`config.mk`:
```
export PLATFORM = asap7
export DESIGN_NAME = fwd_hazard_unit
export DESIGN_NICKNAME = d
export VERILOG_FILES = /design/src/rtl/fwd_hazard_unit_pkg.sv /design/src/rtl/fwd_hazard_unit_sb_counter.sv /design/src/rtl/fwd_hazard_unit.sv
export SDC_FILE = /design/constraint.sdc
export NUM_CORES = 1
export LEC_CHECK = 0
export BUFFER_PORTS_ARGS = -buffer_cell BUFx2_ASAP7_75t_R
export CORE_MARGIN = 1
export CORE_UTILIZATION = 60
export CORNER = TC
export DETAILED_ROUTE_END_ITERATION = 6
export PLACE_DENSITY = 0.93
export SETUP_SLACK_MARGIN = 10.0
export SLEW_MARGIN = 10
export SYNTH_ARGS = -nofsm -noshare
export SYNTH_HDL_FRONTEND = slang
export SYNTH_SLANG_ARGS = --single-unit
```
`constraint.sdc`:
```
# times in ps, capacitances in fF
create_clock -name clk_i -period 1026 [get_ports clk_i]
set_input_delay 102.6 -clock clk_i [delete_from_list [all_inputs] [get_ports clk_i]]
set_output_delay 102.6 -clock clk_i [all_outputs]
set_load 1 [all_outputs]
```
`src/rtl/fwd_hazard_unit_pkg.sv`:
```
// Shared constants for the forwarding / hazard unit.
// Select encoding and default register / latency widths.
package fwd_hazard_unit_pkg;

  localparam int PKG_REG_AW     = 5;
  localparam int PKG_LAT_W      = 3;
  localparam int LAT_MAX        = 2**PKG_LAT_W - 1;
  localparam int FWD_RF         = 0;
  localparam int FWD_STAGE_BASE = 1;

endpackage

```
`src/rtl/fwd_hazard_unit_sb_counter.sv`:
```
// Single-register long-latency countdown.
// Issue takes the max of the decremented count and the new latency.
module sb_counter
  import fwd_hazard_unit_pkg::*;
#(
  parameter int LAT_W = PKG_LAT_W
) (
  input  logic             clk_i,
  input  logic             rst_i,
  input  logic             issue_i,
  input  logic [LAT_W-1:0] lat_i,
  output logic             busy_o
);

  logic [LAT_W-1:0] cnt_q;
  logic [LAT_W-1:0] cnt_d;
  logic [LAT_W-1:0] dec;

  always_comb begin
    dec   = (cnt_q == '0) ? '0 : cnt_q - LAT_W'(1);
    cnt_d = dec;
    // max keeps an older, longer write pending (WAW)
    if (issue_i && (lat_i > dec)) begin
      cnt_d = lat_i;
    end
  end

  always_ff @(posedge clk_i or negedge rst_i) begin
    if (!rst_i) begin
      cnt_q <= '0;
    end else begin
      cnt_q <= cnt_d;
    end
  end

  assign busy_o = (cnt_q != '0);

endmodule

```
`src/rtl/fwd_hazard_unit.sv`:
```
// Operand bypass select, load-use and scoreboard stall,
// with a saturating stall-cycle counter.
module fwd_hazard_unit
  import fwd_hazard_unit_pkg::*;
#(
  parameter int NUM_SRC = 2,
  parameter int NUM_FWD = 2,
  parameter int REG_AW  = PKG_REG_AW,
  parameter int LAT_W   = PKG_LAT_W,
  parameter int CNT_W   = 32,
  parameter int SEL_W   = $clog2(NUM_FWD+1)
) (
  input  logic                      clk_i,
  input  logic                      rst_i,
  input  logic [NUM_FWD-1:0]        fwd_we_i,
  input  logic [NUM_FWD*REG_AW-1:0] fwd_rd_i,
  input  logic [NUM_SRC*REG_AW-1:0] ex_rs_i,
  output logic [NUM_SRC*SEL_W-1:0]  fwd_sel_o,
  input  logic [NUM_SRC*REG_AW-1:0] id_rs_i,
  input  logic [NUM_SRC-1:0]        id_rs_used_i,
  input  logic                      idex_memread_i,
  input  logic [REG_AW-1:0]         idex_rd_i,
  input  logic                      mc_issue_i,
  input  logic [REG_AW-1:0]         mc_rd_i,
  input  logic [LAT_W-1:0]          mc_lat_i,
  output logic                      stall_o,
  output logic [2**REG_AW-1:0]      sb_busy_o,
  output logic [CNT_W-1:0]          stall_cnt_o
);

  localparam int NREG = 2**REG_AW;

  logic            lu_hit;
  logic            sb_hit;
  logic            mc_vld;
  logic [NREG-1:0] busy;
  logic [CNT_W-1:0] cnt_q;
  logic [CNT_W-1:0] cnt_d;

  // scan oldest to youngest so the youngest match wins
  always_comb begin
    fwd_sel_o = '0;
    for (int j = 0; j < NUM_SRC; j++) begin
      fwd_sel_o[j*SEL_W +: SEL_W] = SEL_W'(FWD_RF);
      for (int k = NUM_FWD-1; k >= 0; k--) begin
        if (fwd_we_i[k] &&
            (fwd_rd_i[k*REG_AW +: REG_AW] != '0) &&
            (fwd_rd_i[k*REG_AW +: REG_AW] ==
             ex_rs_i[j*REG_AW +: REG_AW])) begin
          fwd_sel_o[j*SEL_W +: SEL_W] =
            SEL_W'(FWD_STAGE_BASE + k);
        end
      end
    end
  end

  assign mc_vld = mc_issue_i && (mc_rd_i != '0);

  always_comb begin
    lu_hit = 1'b0;
    sb_hit = 1'b0;
    for (int j = 0; j < NUM_SRC; j++) begin
      if (id_rs_used_i[j]) begin
        if (idex_memread_i &&
            (idex_rd_i != '0) &&
            (id_rs_i[j*REG_AW +: REG_AW] == idex_rd_i)) begin
          lu_hit = 1'b1;
        end
        if (busy[id_rs_i[j*REG_AW +: REG_AW]] ||
            (mc_vld &&
             (id_rs_i[j*REG_AW +: REG_AW] == mc_rd_i))) begin
          sb_hit = 1'b1;
        end
      end
    end
  end

  assign stall_o = lu_hit || sb_hit;

  assign busy[0] = 1'b0;

  for (genvar r = 1; r < NREG; r++) begin : g_sb
    sb_counter #(
      .LAT_W (LAT_W)
    ) u_sb (
      .clk_i   (clk_i),
      .rst_i   (rst_i),
      .issue_i (mc_vld && (mc_rd_i == REG_AW'(r))),
      .lat_i   (mc_lat_i),
      .busy_o  (busy[r])
    );
  end

  assign sb_busy_o = busy;

  always_comb begin
    cnt_d = cnt_q;
    if (stall_o && (cnt_q != '1)) begin
      cnt_d = cnt_q + CNT_W'(1);
    end
  end

  always_ff @(posedge clk_i or negedge rst_i) begin
    if (!rst_i) begin
      cnt_q <= '0;
    end else begin
      cnt_q <= cnt_d;
    end
  end

  assign stall_cnt_o = cnt_q;

endmodule

```
==> run metrics, run 1 <==
CTS Root Cell BUFx4; Worst Setup Start Kind input pin; # resized after CTS 0; Reg-to-Reg End stall_cnt_o[29]; wire length of the first global-routing pass approximately 5 mm; Simple-Gate Fraction of Synth Area between 20% and 30%; ant diodes 0; Clock Power Share slightly below 30%; run status completed; Die X ~17 µm; reg-to-reg setup timing slack around 510 ps; FFs w/ async S/R, synth 100%; share of layout cells above drive strength 1 between 30% and 40%; sequential share of power between 30% and 40%; Initial DRC Count about 330; Worst Path Class, Setup in -> out; Net Sw Frac between 30% and 40%; Die Y-Extent between 15 and 20 µm; post-synthesis xor/xnor area fraction 7.18%; maximum clock insertion buffer count 2; cell area power density ~3600 mW/mm²; worst-path fanout max 22; vias per inst ~8; CTS buffer count 17; CP Data Required Time 923 ps; 1st-pass router iterations 4; Yosys reg bits 125; Core Footprint 233 µm²; Unique masters post-synth 38; total vias in the final route between 10000 and 15000; routed length per placed instance 2.28 µm; hold crit path type in -> async; vias in the first global route roughly 10000; H-tree Lvls 4; count leader, synth DFFASRHQNx1; Worst Path Arrival roughly 420 ps; fin crit share between 50% and 60%; Clk Latency, worst-skew pair 85 ps; Nets ~1300; commonest cells in the netlist 125 x DFFASRHQNx1, 122 x INVx1, 99 x AND3x1; final hold viol count 0; worst relative slew slack a little under a third; DPL Wire Length 2.30 mm; area leader, netlist DFFASRHQNx1; GP Congestion just under 0.6; port bufs roughly 120; RSZ-0062 raised after global routing no; CTS sink cnt 125; NetSw roughly 0.22 mW; Setup Skew between 6 and 7 ps; r2r startpoint stall_cnt_o[0]; mapped cell area between 100 and 150 µm²; Yosys Warn Count 1; Area Overhead vs Synth 11.2%; die area around 300 µm²; Mean Syn Cell Area around 0.13 µm²; Comb pwr share around two fifths; CP Capture Type output port; Final Critical Period about 530 ps; Slew @ Worst Pin about 220 ps; Finish-stage setup viols 0; routed wire length approximately 3.2 mm; num rows 56; P_int 0.346 mW; Worst VDD drop around 0.0016 V; post-route ant nets 0; Post-CTS Hold Buffers 0; fmax 1900 MHz; Mapped Cells between 1000 and 1500; Area contributors post-synth DFFASRHQNx1 33%, AND3x1 6.1%, AO21x1 5.3%; largest net degree at the start of global routing a little under 70; GRT overflow 0; Hold Slack approximately 43 ps; r2r worst-path depth 9; Clk pin slew, worst setup/hold paths 15 ps; Synth Flop Type DFFASRHQNx1; io pins 120; adder and majority cell fraction of the synthesized area less than 1%; Compound-Gate Fraction of Synth Area between 20% and 30%; share of the synthesized area in the top cell type around 33%; Starting Density between 60% and 70%; Final Max Slew Viols 0; buffer count from post-CTS setup fixing 0; GRT Overall Usage around an eighth; largest family of logic cells by synthesized area simple AND/OR/NAND/NOR gates; CTS tree done; Pleak approximately 120 nW; # DRC 0; Max-Cap Viols 0; total negative slack 0 ps; sequential area share after synthesis between 30% and 40%
==> worst max-delay path by stage <==
stage	startpoint	end
floorplan	id_rs_i[6]	stall_cnt_o[4]
global placement	id_rs_i[0]	stall_cnt_o[8]
detailed placement	id_rs_i[0]	stall_cnt_o[4]
CTS	id_rs_i[0]	stall_o
global route	id_rs_i[0]	stall_o
finish	id_rs_i[0]	stall_o
==> registers in the layout, indices dropped and copies added, names as in the netlist <==
register,count
g_sb.u_sb.cnt_q,93
stall_cnt_o,32
==> metrics by stage <==
| step | utilization, % | std cells | area [µm²] | setup slack [ps] | total power, mW |
|---|---|---|---|---|---|
| after global placement | 65.8 | 1385 | 153 | 473 | 0.394 |
| final | 68.2 | 1417 | 159 | 501 | 0.564 |
| after global routing | 68.2 | 1417 | 159 | 489 | 0.580 |
| after CTS | 68.2 | 1417 | 159 | 506 | 0.562 |
| after floorplan | - | 1245 | 148 | 580 | 0.364 |
| after detailed placement | 65.8 | 1385 | 153 | 468 | 0.397 |
==> cells in the final DEF, fill, tap and decap left out, types with 20 or more instances in the layout <==
master / n
DFFASRHQNx1: 125
TIEHIx1: 125
INVx1: 122
BUFx2: 117
AND3x1: 99
AO21x1: 87
OA21x2: 69
NAND2x1: 60
OA211x2: 56
OR3x1: 49
XNOR2x2: 42
AND2x2: 41
AND4x1: 40
NOR2x1: 38
AOI21x1: 34
OR2x2: 32
AO32x1: 22
BUFx10: 21
XNOR2x1: 20
==> critical path, cell delays in order <==
cell and delay, ps:
BUFx2 48, INVx1 58, OA211x2 45, OR4x1 37, OA211x2 38, AOI211x1 16, OA21x2 29, OR3x1 22
BUFx2 21
==> power groups by stage <==
stage	logic (mW)	clock network [mW]	registers (mW)
after CTS	0.223	0.166	0.173
after floorplan	0.199	0	0.165
final	0.224	0.166	0.174
after global placement	0.219	0	0.174
after detailed placement	0.222	0	0.175
after global routing	0.233	0.171	0.176
==> cell families after synthesis <==
group                      Yosys count
other                                2
and+or+nand+nor                    389
DFF                                125
buffers and inverters              221
adders and majority gates            6
AOI/OAI and AO/OA                  316
xor gates and xnor gates            62
==> layer usage <==
layer | up-vias | wire length [µm] | GRT usage (%)
M1 | 4098 | - | -
M2 | 6112 | 950 | 29.4
M3 | 1093 | 1640 | 26.6
M4 | 102 | 524 | 2.77
M5 | 0 | 124 | 3.65
M6 | 0 | 0 | 0
M7 | - | 0 | 0
==> area by class of cell <==
class / count / area, µm²
Clock buffer: 24 / 4.74
Timing Repair Buffer: 123 / 9.05
Tap cell: 112 / 3.27
Sequential cell: 125 / 47.4
Multi-Input combinational cell: 773 / 82.3
Inverter: 126 / 5.57
Clock inverter: 8 / 0.816
Fill cell: 1081 / 74.1
Tie cell: 126 / 5.51
(Power assumes the default switching activity.)
==> run 2, diff against run 1 <==
--- a/config.mk
+++ b/config.mk
@@ -7,10 +7,10 @@
 export LEC_CHECK = 0
 export BUFFER_PORTS_ARGS = -buffer_cell BUFx2_ASAP7_75t_R
 export CORE_MARGIN = 1
-export CORE_UTILIZATION = 60
+export CORE_UTILIZATION = 54
 export CORNER = TC
 export DETAILED_ROUTE_END_ITERATION = 6
-export PLACE_DENSITY = 0.93
+export PLACE_DENSITY = 0.89
 export SETUP_SLACK_MARGIN = 10.0
 export SLEW_MARGIN = 10
 export SYNTH_ARGS = -nofsm -noshare
==> constraint.sdc (replaced) <==
# times in ps, capacitances in fF
create_clock -name clk_i -period 430 [get_ports clk_i]
set_input_delay 43 -clock clk_i [delete_from_list [all_inputs] [get_ports clk_i]]
set_output_delay 43 -clock clk_i [all_outputs]
set_load 1 [all_outputs]
==> run metrics, run 2 (synthesized netlist as in run 1, its figures left out) <==
GRT overflow 0; Worst VDD drop ~0.0046 V; r2r startpoint g_sb[8].u_sb.cnt_q[0]; Setup Skew between 8 and 9 ps; Max-Cap Viols 0; worst setup margin -9.71 ps; die area ~330 µm²; Final Critical Period 440 ps; Inst Count DP 1430; run status finished with violations; CTS buffer count 17; crit path max-delay cell type DFFASRHQNx1; CTS tree done; Slew @ Worst Pin about 270 ps; Clk pin slew, worst setup/hold paths 20 ps; Layout Cells excl Fill between 1000 and 1500; GP Congestion between 0.5 and 0.6; maximum clock insertion buffer count 2; Final Max Slew Viols 0; io pins 120; CP Data Required Time between 300 and 400 ps; Finish-stage setup viols 1; routed wire length approximately 3.4 mm; Reg area 47.4 µm²; RSZ-0062 raised after global routing yes; wire length of the first global-routing pass 5.35 mm; Nets 1418; H-tree Lvls 4; most frequent cells in the layout 125 x DFFASRHQNx1, 125 x TIEHIx1, 121 x INVx1; worst-path fanout max 4; post-route ant nets 0; port bufs roughly 120; 1st-pass router iterations 5; Layout Utilization about 65%; critical path startpoint g_sb[25].u_sb.cnt_q[2]; vias in the first global route about 11000; failing checks negative hold slack, negative setup slack; Core Footprint 258 µm²; Tot Pwr approximately 1.4 mW; Worst Path Class, Setup reg -> out; Pleak ~130 nW; # DRC 0; WL M3 between 1.5 and 2 mm; Clk Latency, worst-skew pair between 80 and 90 ps; fmax about 2300 MHz; share of layout cells above drive strength 1 between 30% and 40%; worst relative slew slack roughly 15%; Die Y-Extent 18.2 µm; Worst Path Arrival between 300 and 400 ps; reg-to-reg setup timing slack approximately 18 ps; area of the multi-input gates slightly above 80 µm²; cell area power density about 8200 mW/mm²; CTS Root Cell BUFx4; final hold viol count 1; critical path depth in cells 8; WP buf/inv 1; r2r worst-path depth 12; Fillers 1252; hold crit path type in -> async; Worst Setup Start Kind flop; ant diodes 0; max reg flops between 90 and 100; routed wl M4 528 µm; slowest stage delay, CP around 71 ps; worst slack, placed about 21 ps; total vias in the final route ~12000; Die X 18.2 µm; DPL Wire Length 2.44 mm; Area Overhead vs Synth 17.2%; Reg-to-Reg End stall_cnt_o[10]; CTS sink cnt about 130; largest net degree at the start of global routing ~130; num rows 59; vias per inst around 8; fin crit share 102%; CP Capture Type output port; Hold Slack -0.557 ps; GRT Overall Usage 12.1%; CP cell instances AND3x1, AOI21x1, AO32x1, OA211x2, AO221x1, OA21x2, OR3x1, BUFx3; Biggest register g_sb.u_sb.cnt_q; routed length per placed instance 2.30 µm; wire length on M2 1.05 mm; Initial DRC Count 310; critical path's top delay family compound AO/OA/AOI/OAI gates; Starting Density a little under three fifths
==> run 2: changes by cell type in the layout (fill, tap and decap cells not counted), sizes merged <==
cell | before | now
CKINVDC | 0 | 7
BUF | 147 | 215
==> run 2: cell type report <==
type / count / area share (%)
Inverter: 126 / 3.34
Clock buffer: 17 / 2.02
Timing Repair Buffer: 198 / 9.68
Clock inverter: 15 / 1.92
Tap cell: 118 / 2.06
Multi-Input combinational cell: 773 / 49.3
Tie cell: 126 / 3.30
Sequential cell: 125 / 28.4
==> run 2: power by group <==
part / switching (mW) / leakage (nW) / internal (mW)
clock: 0.184 / 7.27 / 0.187
sequential: 0.0654 / 19.6 / 0.321
combinational: 0.308 / 108 / 0.309
==> run 2: layer usage <==
layer  track usage, %  part of all wire (%)  vias to the layer above
M3               25.2                    51                     1145
M2               26.9                    30                     6438
M6                  0                     0                        0
M4               3.75                    15                      114
M1                  -                     -                     4249
M7                  0                     0                        -
M5               3.30                   3.3                        0
==> run 2: metrics by stage <==
step | instance area, µm² | setup TNS, ps | hold WS, ps
floorplan | 148 | 0 | 21.8
finish | 167 | -9.71 | -0.557
global route | 167 | -17.3 | 2.87
global placement | 157 | 0 | 58.5
detailed placement | 157 | 0 | 59.4
CTS | 166 | -5.13 | 3.06
==> run 2: worst reg2reg max path: cells and delay by family (launching register included) <==
kind | cells | stage delay, ps
compound gates | 5 | 118
xor+xnor | 1 | 25
buf+inv | 3 | 77
flops | 1 | 65
simple gates | 3 | 105
==> run 2: worst max-delay path by stage <==
stage / end
finish: stall_o
global route: stall_o
CTS: stall_o
detailed placement: stall_cnt_o[16]
global placement: stall_cnt_o[16]
floorplan: stall_cnt_o[4]
==> run 2: what timing repair did <==
| item | in CTS | in global routing |
|---|---|---|
| hold buffers | 3 | 0 |
| endpoints found under the hold margin | 79 | 0 |
| endpoints found under the setup margin | 1 | 6 |
| gates cloned | 0 | 0 |
| pin swaps | 5 | 6 |
| setup buffers | 25 | 8 |
| resized for setup | 3 | 5 |
==> run 3, diff against run 2 <==
--- a/config.mk
+++ b/config.mk
@@ -12,6 +12,7 @@
 export DETAILED_ROUTE_END_ITERATION = 6
 export PLACE_DENSITY = 0.89
 export SETUP_SLACK_MARGIN = 10.0
+export SKIP_CTS_REPAIR_TIMING = 1
 export SLEW_MARGIN = 10
 export SYNTH_ARGS = -nofsm -noshare
 export SYNTH_HDL_FRONTEND = slang
==> run metrics, run 3 (synthesized netlist as in run 1, its figures left out) <==
run status finished with violations; failing checks negative setup slack; 1st-pass router iterations 6; ant diodes 0; worst setup margin -8.50 ps; H-tree Lvls 4; slowest stage delay, CP roughly 70 ps; fin crit share 102%; Tot Pwr about 1.4 mW; GRT overflow 0; Reg-to-Reg End stall_cnt_o[13]; Max-Cap Viols 0; DPL Wire Length between 2 and 2.5 mm; CTS Root Cell BUFx4; Pleak roughly 140 nW; r2r worst-path depth 10; Final Max Slew Viols 0; M3 Use GR 24.6%; CP Data Required Time about 390 ps; Clk pin slew, worst setup/hold paths approximately 20 ps; CTS sink cnt ~130; Worst VDD drop 0.00456 V; worst relative slew slack a little over a quarter; fmax 2280 MHz; Worst Setup Start Kind flop; largest net degree at the start of global routing ~130; Initial DRC Count between 300 and 400; Area Overhead vs Synth 17.6%; r2r startpoint stall_cnt_o[0]; io pins 120; CTS buffer count 17; num rows 59; max reg flops 93; post-route ant nets 0; Hold Slack 2.36 ps; RSZ-0062 raised after global routing yes; Layout Cells excl Fill around 1500; Final Critical Period roughly 440 ps; CP cell instances BUFx3, AND4x1, AOI211x1, OR3x1, AND4x1, AO221x1, OA21x2, OR3x1, BUFx3; vias in the first global route 10431; global route hottest layer M2; maximum clock insertion buffer count 2; CP Capture Type output port; Worst Path Arrival ~400 ps; cell area power density between 8000 and 9000 mW/mm²; dpl cell area around 160 µm²; Worst Path Class, Setup reg -> out; hold crit path type in -> async; critical path startpoint g_sb[23].u_sb.cnt_q[0]; critical path's top delay family simple AND/OR/NAND/NOR gates; Clk Latency, worst-skew pair ~90 ps; most frequent cells in the layout 125 x DFFASRHQNx1, 125 x TIEHIx1, 121 x INVx1; Layout Utilization between 60% and 70%; WP buf/inv 2; GRT Overall Usage around an eighth; vias per inst 7.92; Finish-stage setup viols 1; GR Util M4 3.73%; total vias in the final route between 10000 and 15000; routed length per placed instance between 2 and 2.5 µm; Core Footprint between 200 and 300 µm²; Biggest register g_sb.u_sb.cnt_q; Nets around 1400; share of layout cells above drive strength 1 ~36%; Inst Count DP 1430; port bufs between 100 and 150; worst-path fanout max 4; GP Congestion approximately 0.6; die area around 330 µm²; reg-to-reg setup timing slack around 14 ps; final instance area between 150 and 200 µm²; Slew @ Worst Pin roughly 230 ps; crit path max-delay cell type DFFASRHQNx1; Starting Density 55.3%; routed wire length ~3.5 mm; # DRC 0; wire length of the first global-routing pass roughly 5.3 mm; Setup Skew about 8.3 ps; CTS tree done; M2 Use GR approximately a quarter; Die Y-Extent about 18 µm; final hold viol count 0; Die X ~18 µm
[run 3: cell count changes in the layout (fill, tap and decap cells not counted), sizes merged]
cell / previous run / this run
BUF: 215 / 218
[run 3: worst max-delay path by stage]
stage	endpoint	cells after the start	slack, ps
final	stall_o	9	-8
after detailed placement	stall_cnt_o[16]	11	21
after global routing	stall_o	8	-18
after floorplan	stall_cnt_o[4]	10	21
after global placement	stall_cnt_o[16]	11	24
after CTS	stall_o	8	-29
[run 3: cell type report]
class / count / area (µm²)
Timing Repair Buffer: 201 / 16.4
Clock buffer: 17 / 3.37
Fill cell: 1233 / 90.3
Inverter: 126 / 5.60
Tap cell: 118 / 3.44
Multi-Input combinational cell: 773 / 82.8
Clock inverter: 15 / 3.21
Tie cell: 126 / 5.51
Sequential cell: 125 / 47.4
[run 3: stage by stage]
| step | TNS [ps] | worst slack, ps |
|---|---|---|
| floorplan | 0 | 21.4 |
| global placement | 0 | 24.0 |
| detailed placement | 0 | 21.3 |
| CTS | -28.9 | -28.9 |
| global route | -17.9 | -17.9 |
| finish | -8.50 | -8.50 |
[run 3: layer usage]
layer	up-vias	part of all wire, %	wire [µm]
M1	4256	-	-
M2	6404	31	1060
M3	1128	51	1770
M4	100	15	533
M5	0	3.1	108
M6	0	0	0
M7	-	0	0
[run 3: power breakdown]
part | total (mW) | internal (mW) | switching [mW]
sequential | 0.387 | 0.321 | 0.0656
clock | 0.372 | 0.187 | 0.184
combinational | 0.629 | 0.318 | 0.311
total | 1.39 | 0.827 | 0.561
[run 3: worst reg2reg max path: stages (launching register included)]
cell	delay [ps]
DFFASRHQNx1	62
OR5x1	54
OR5x1	53
OR3x1	39
NOR3x1	22
AND3x4	32
NAND2x1	10
OA31x2	28
BUFx10	30
AND3x4	46
XNOR2x1	14
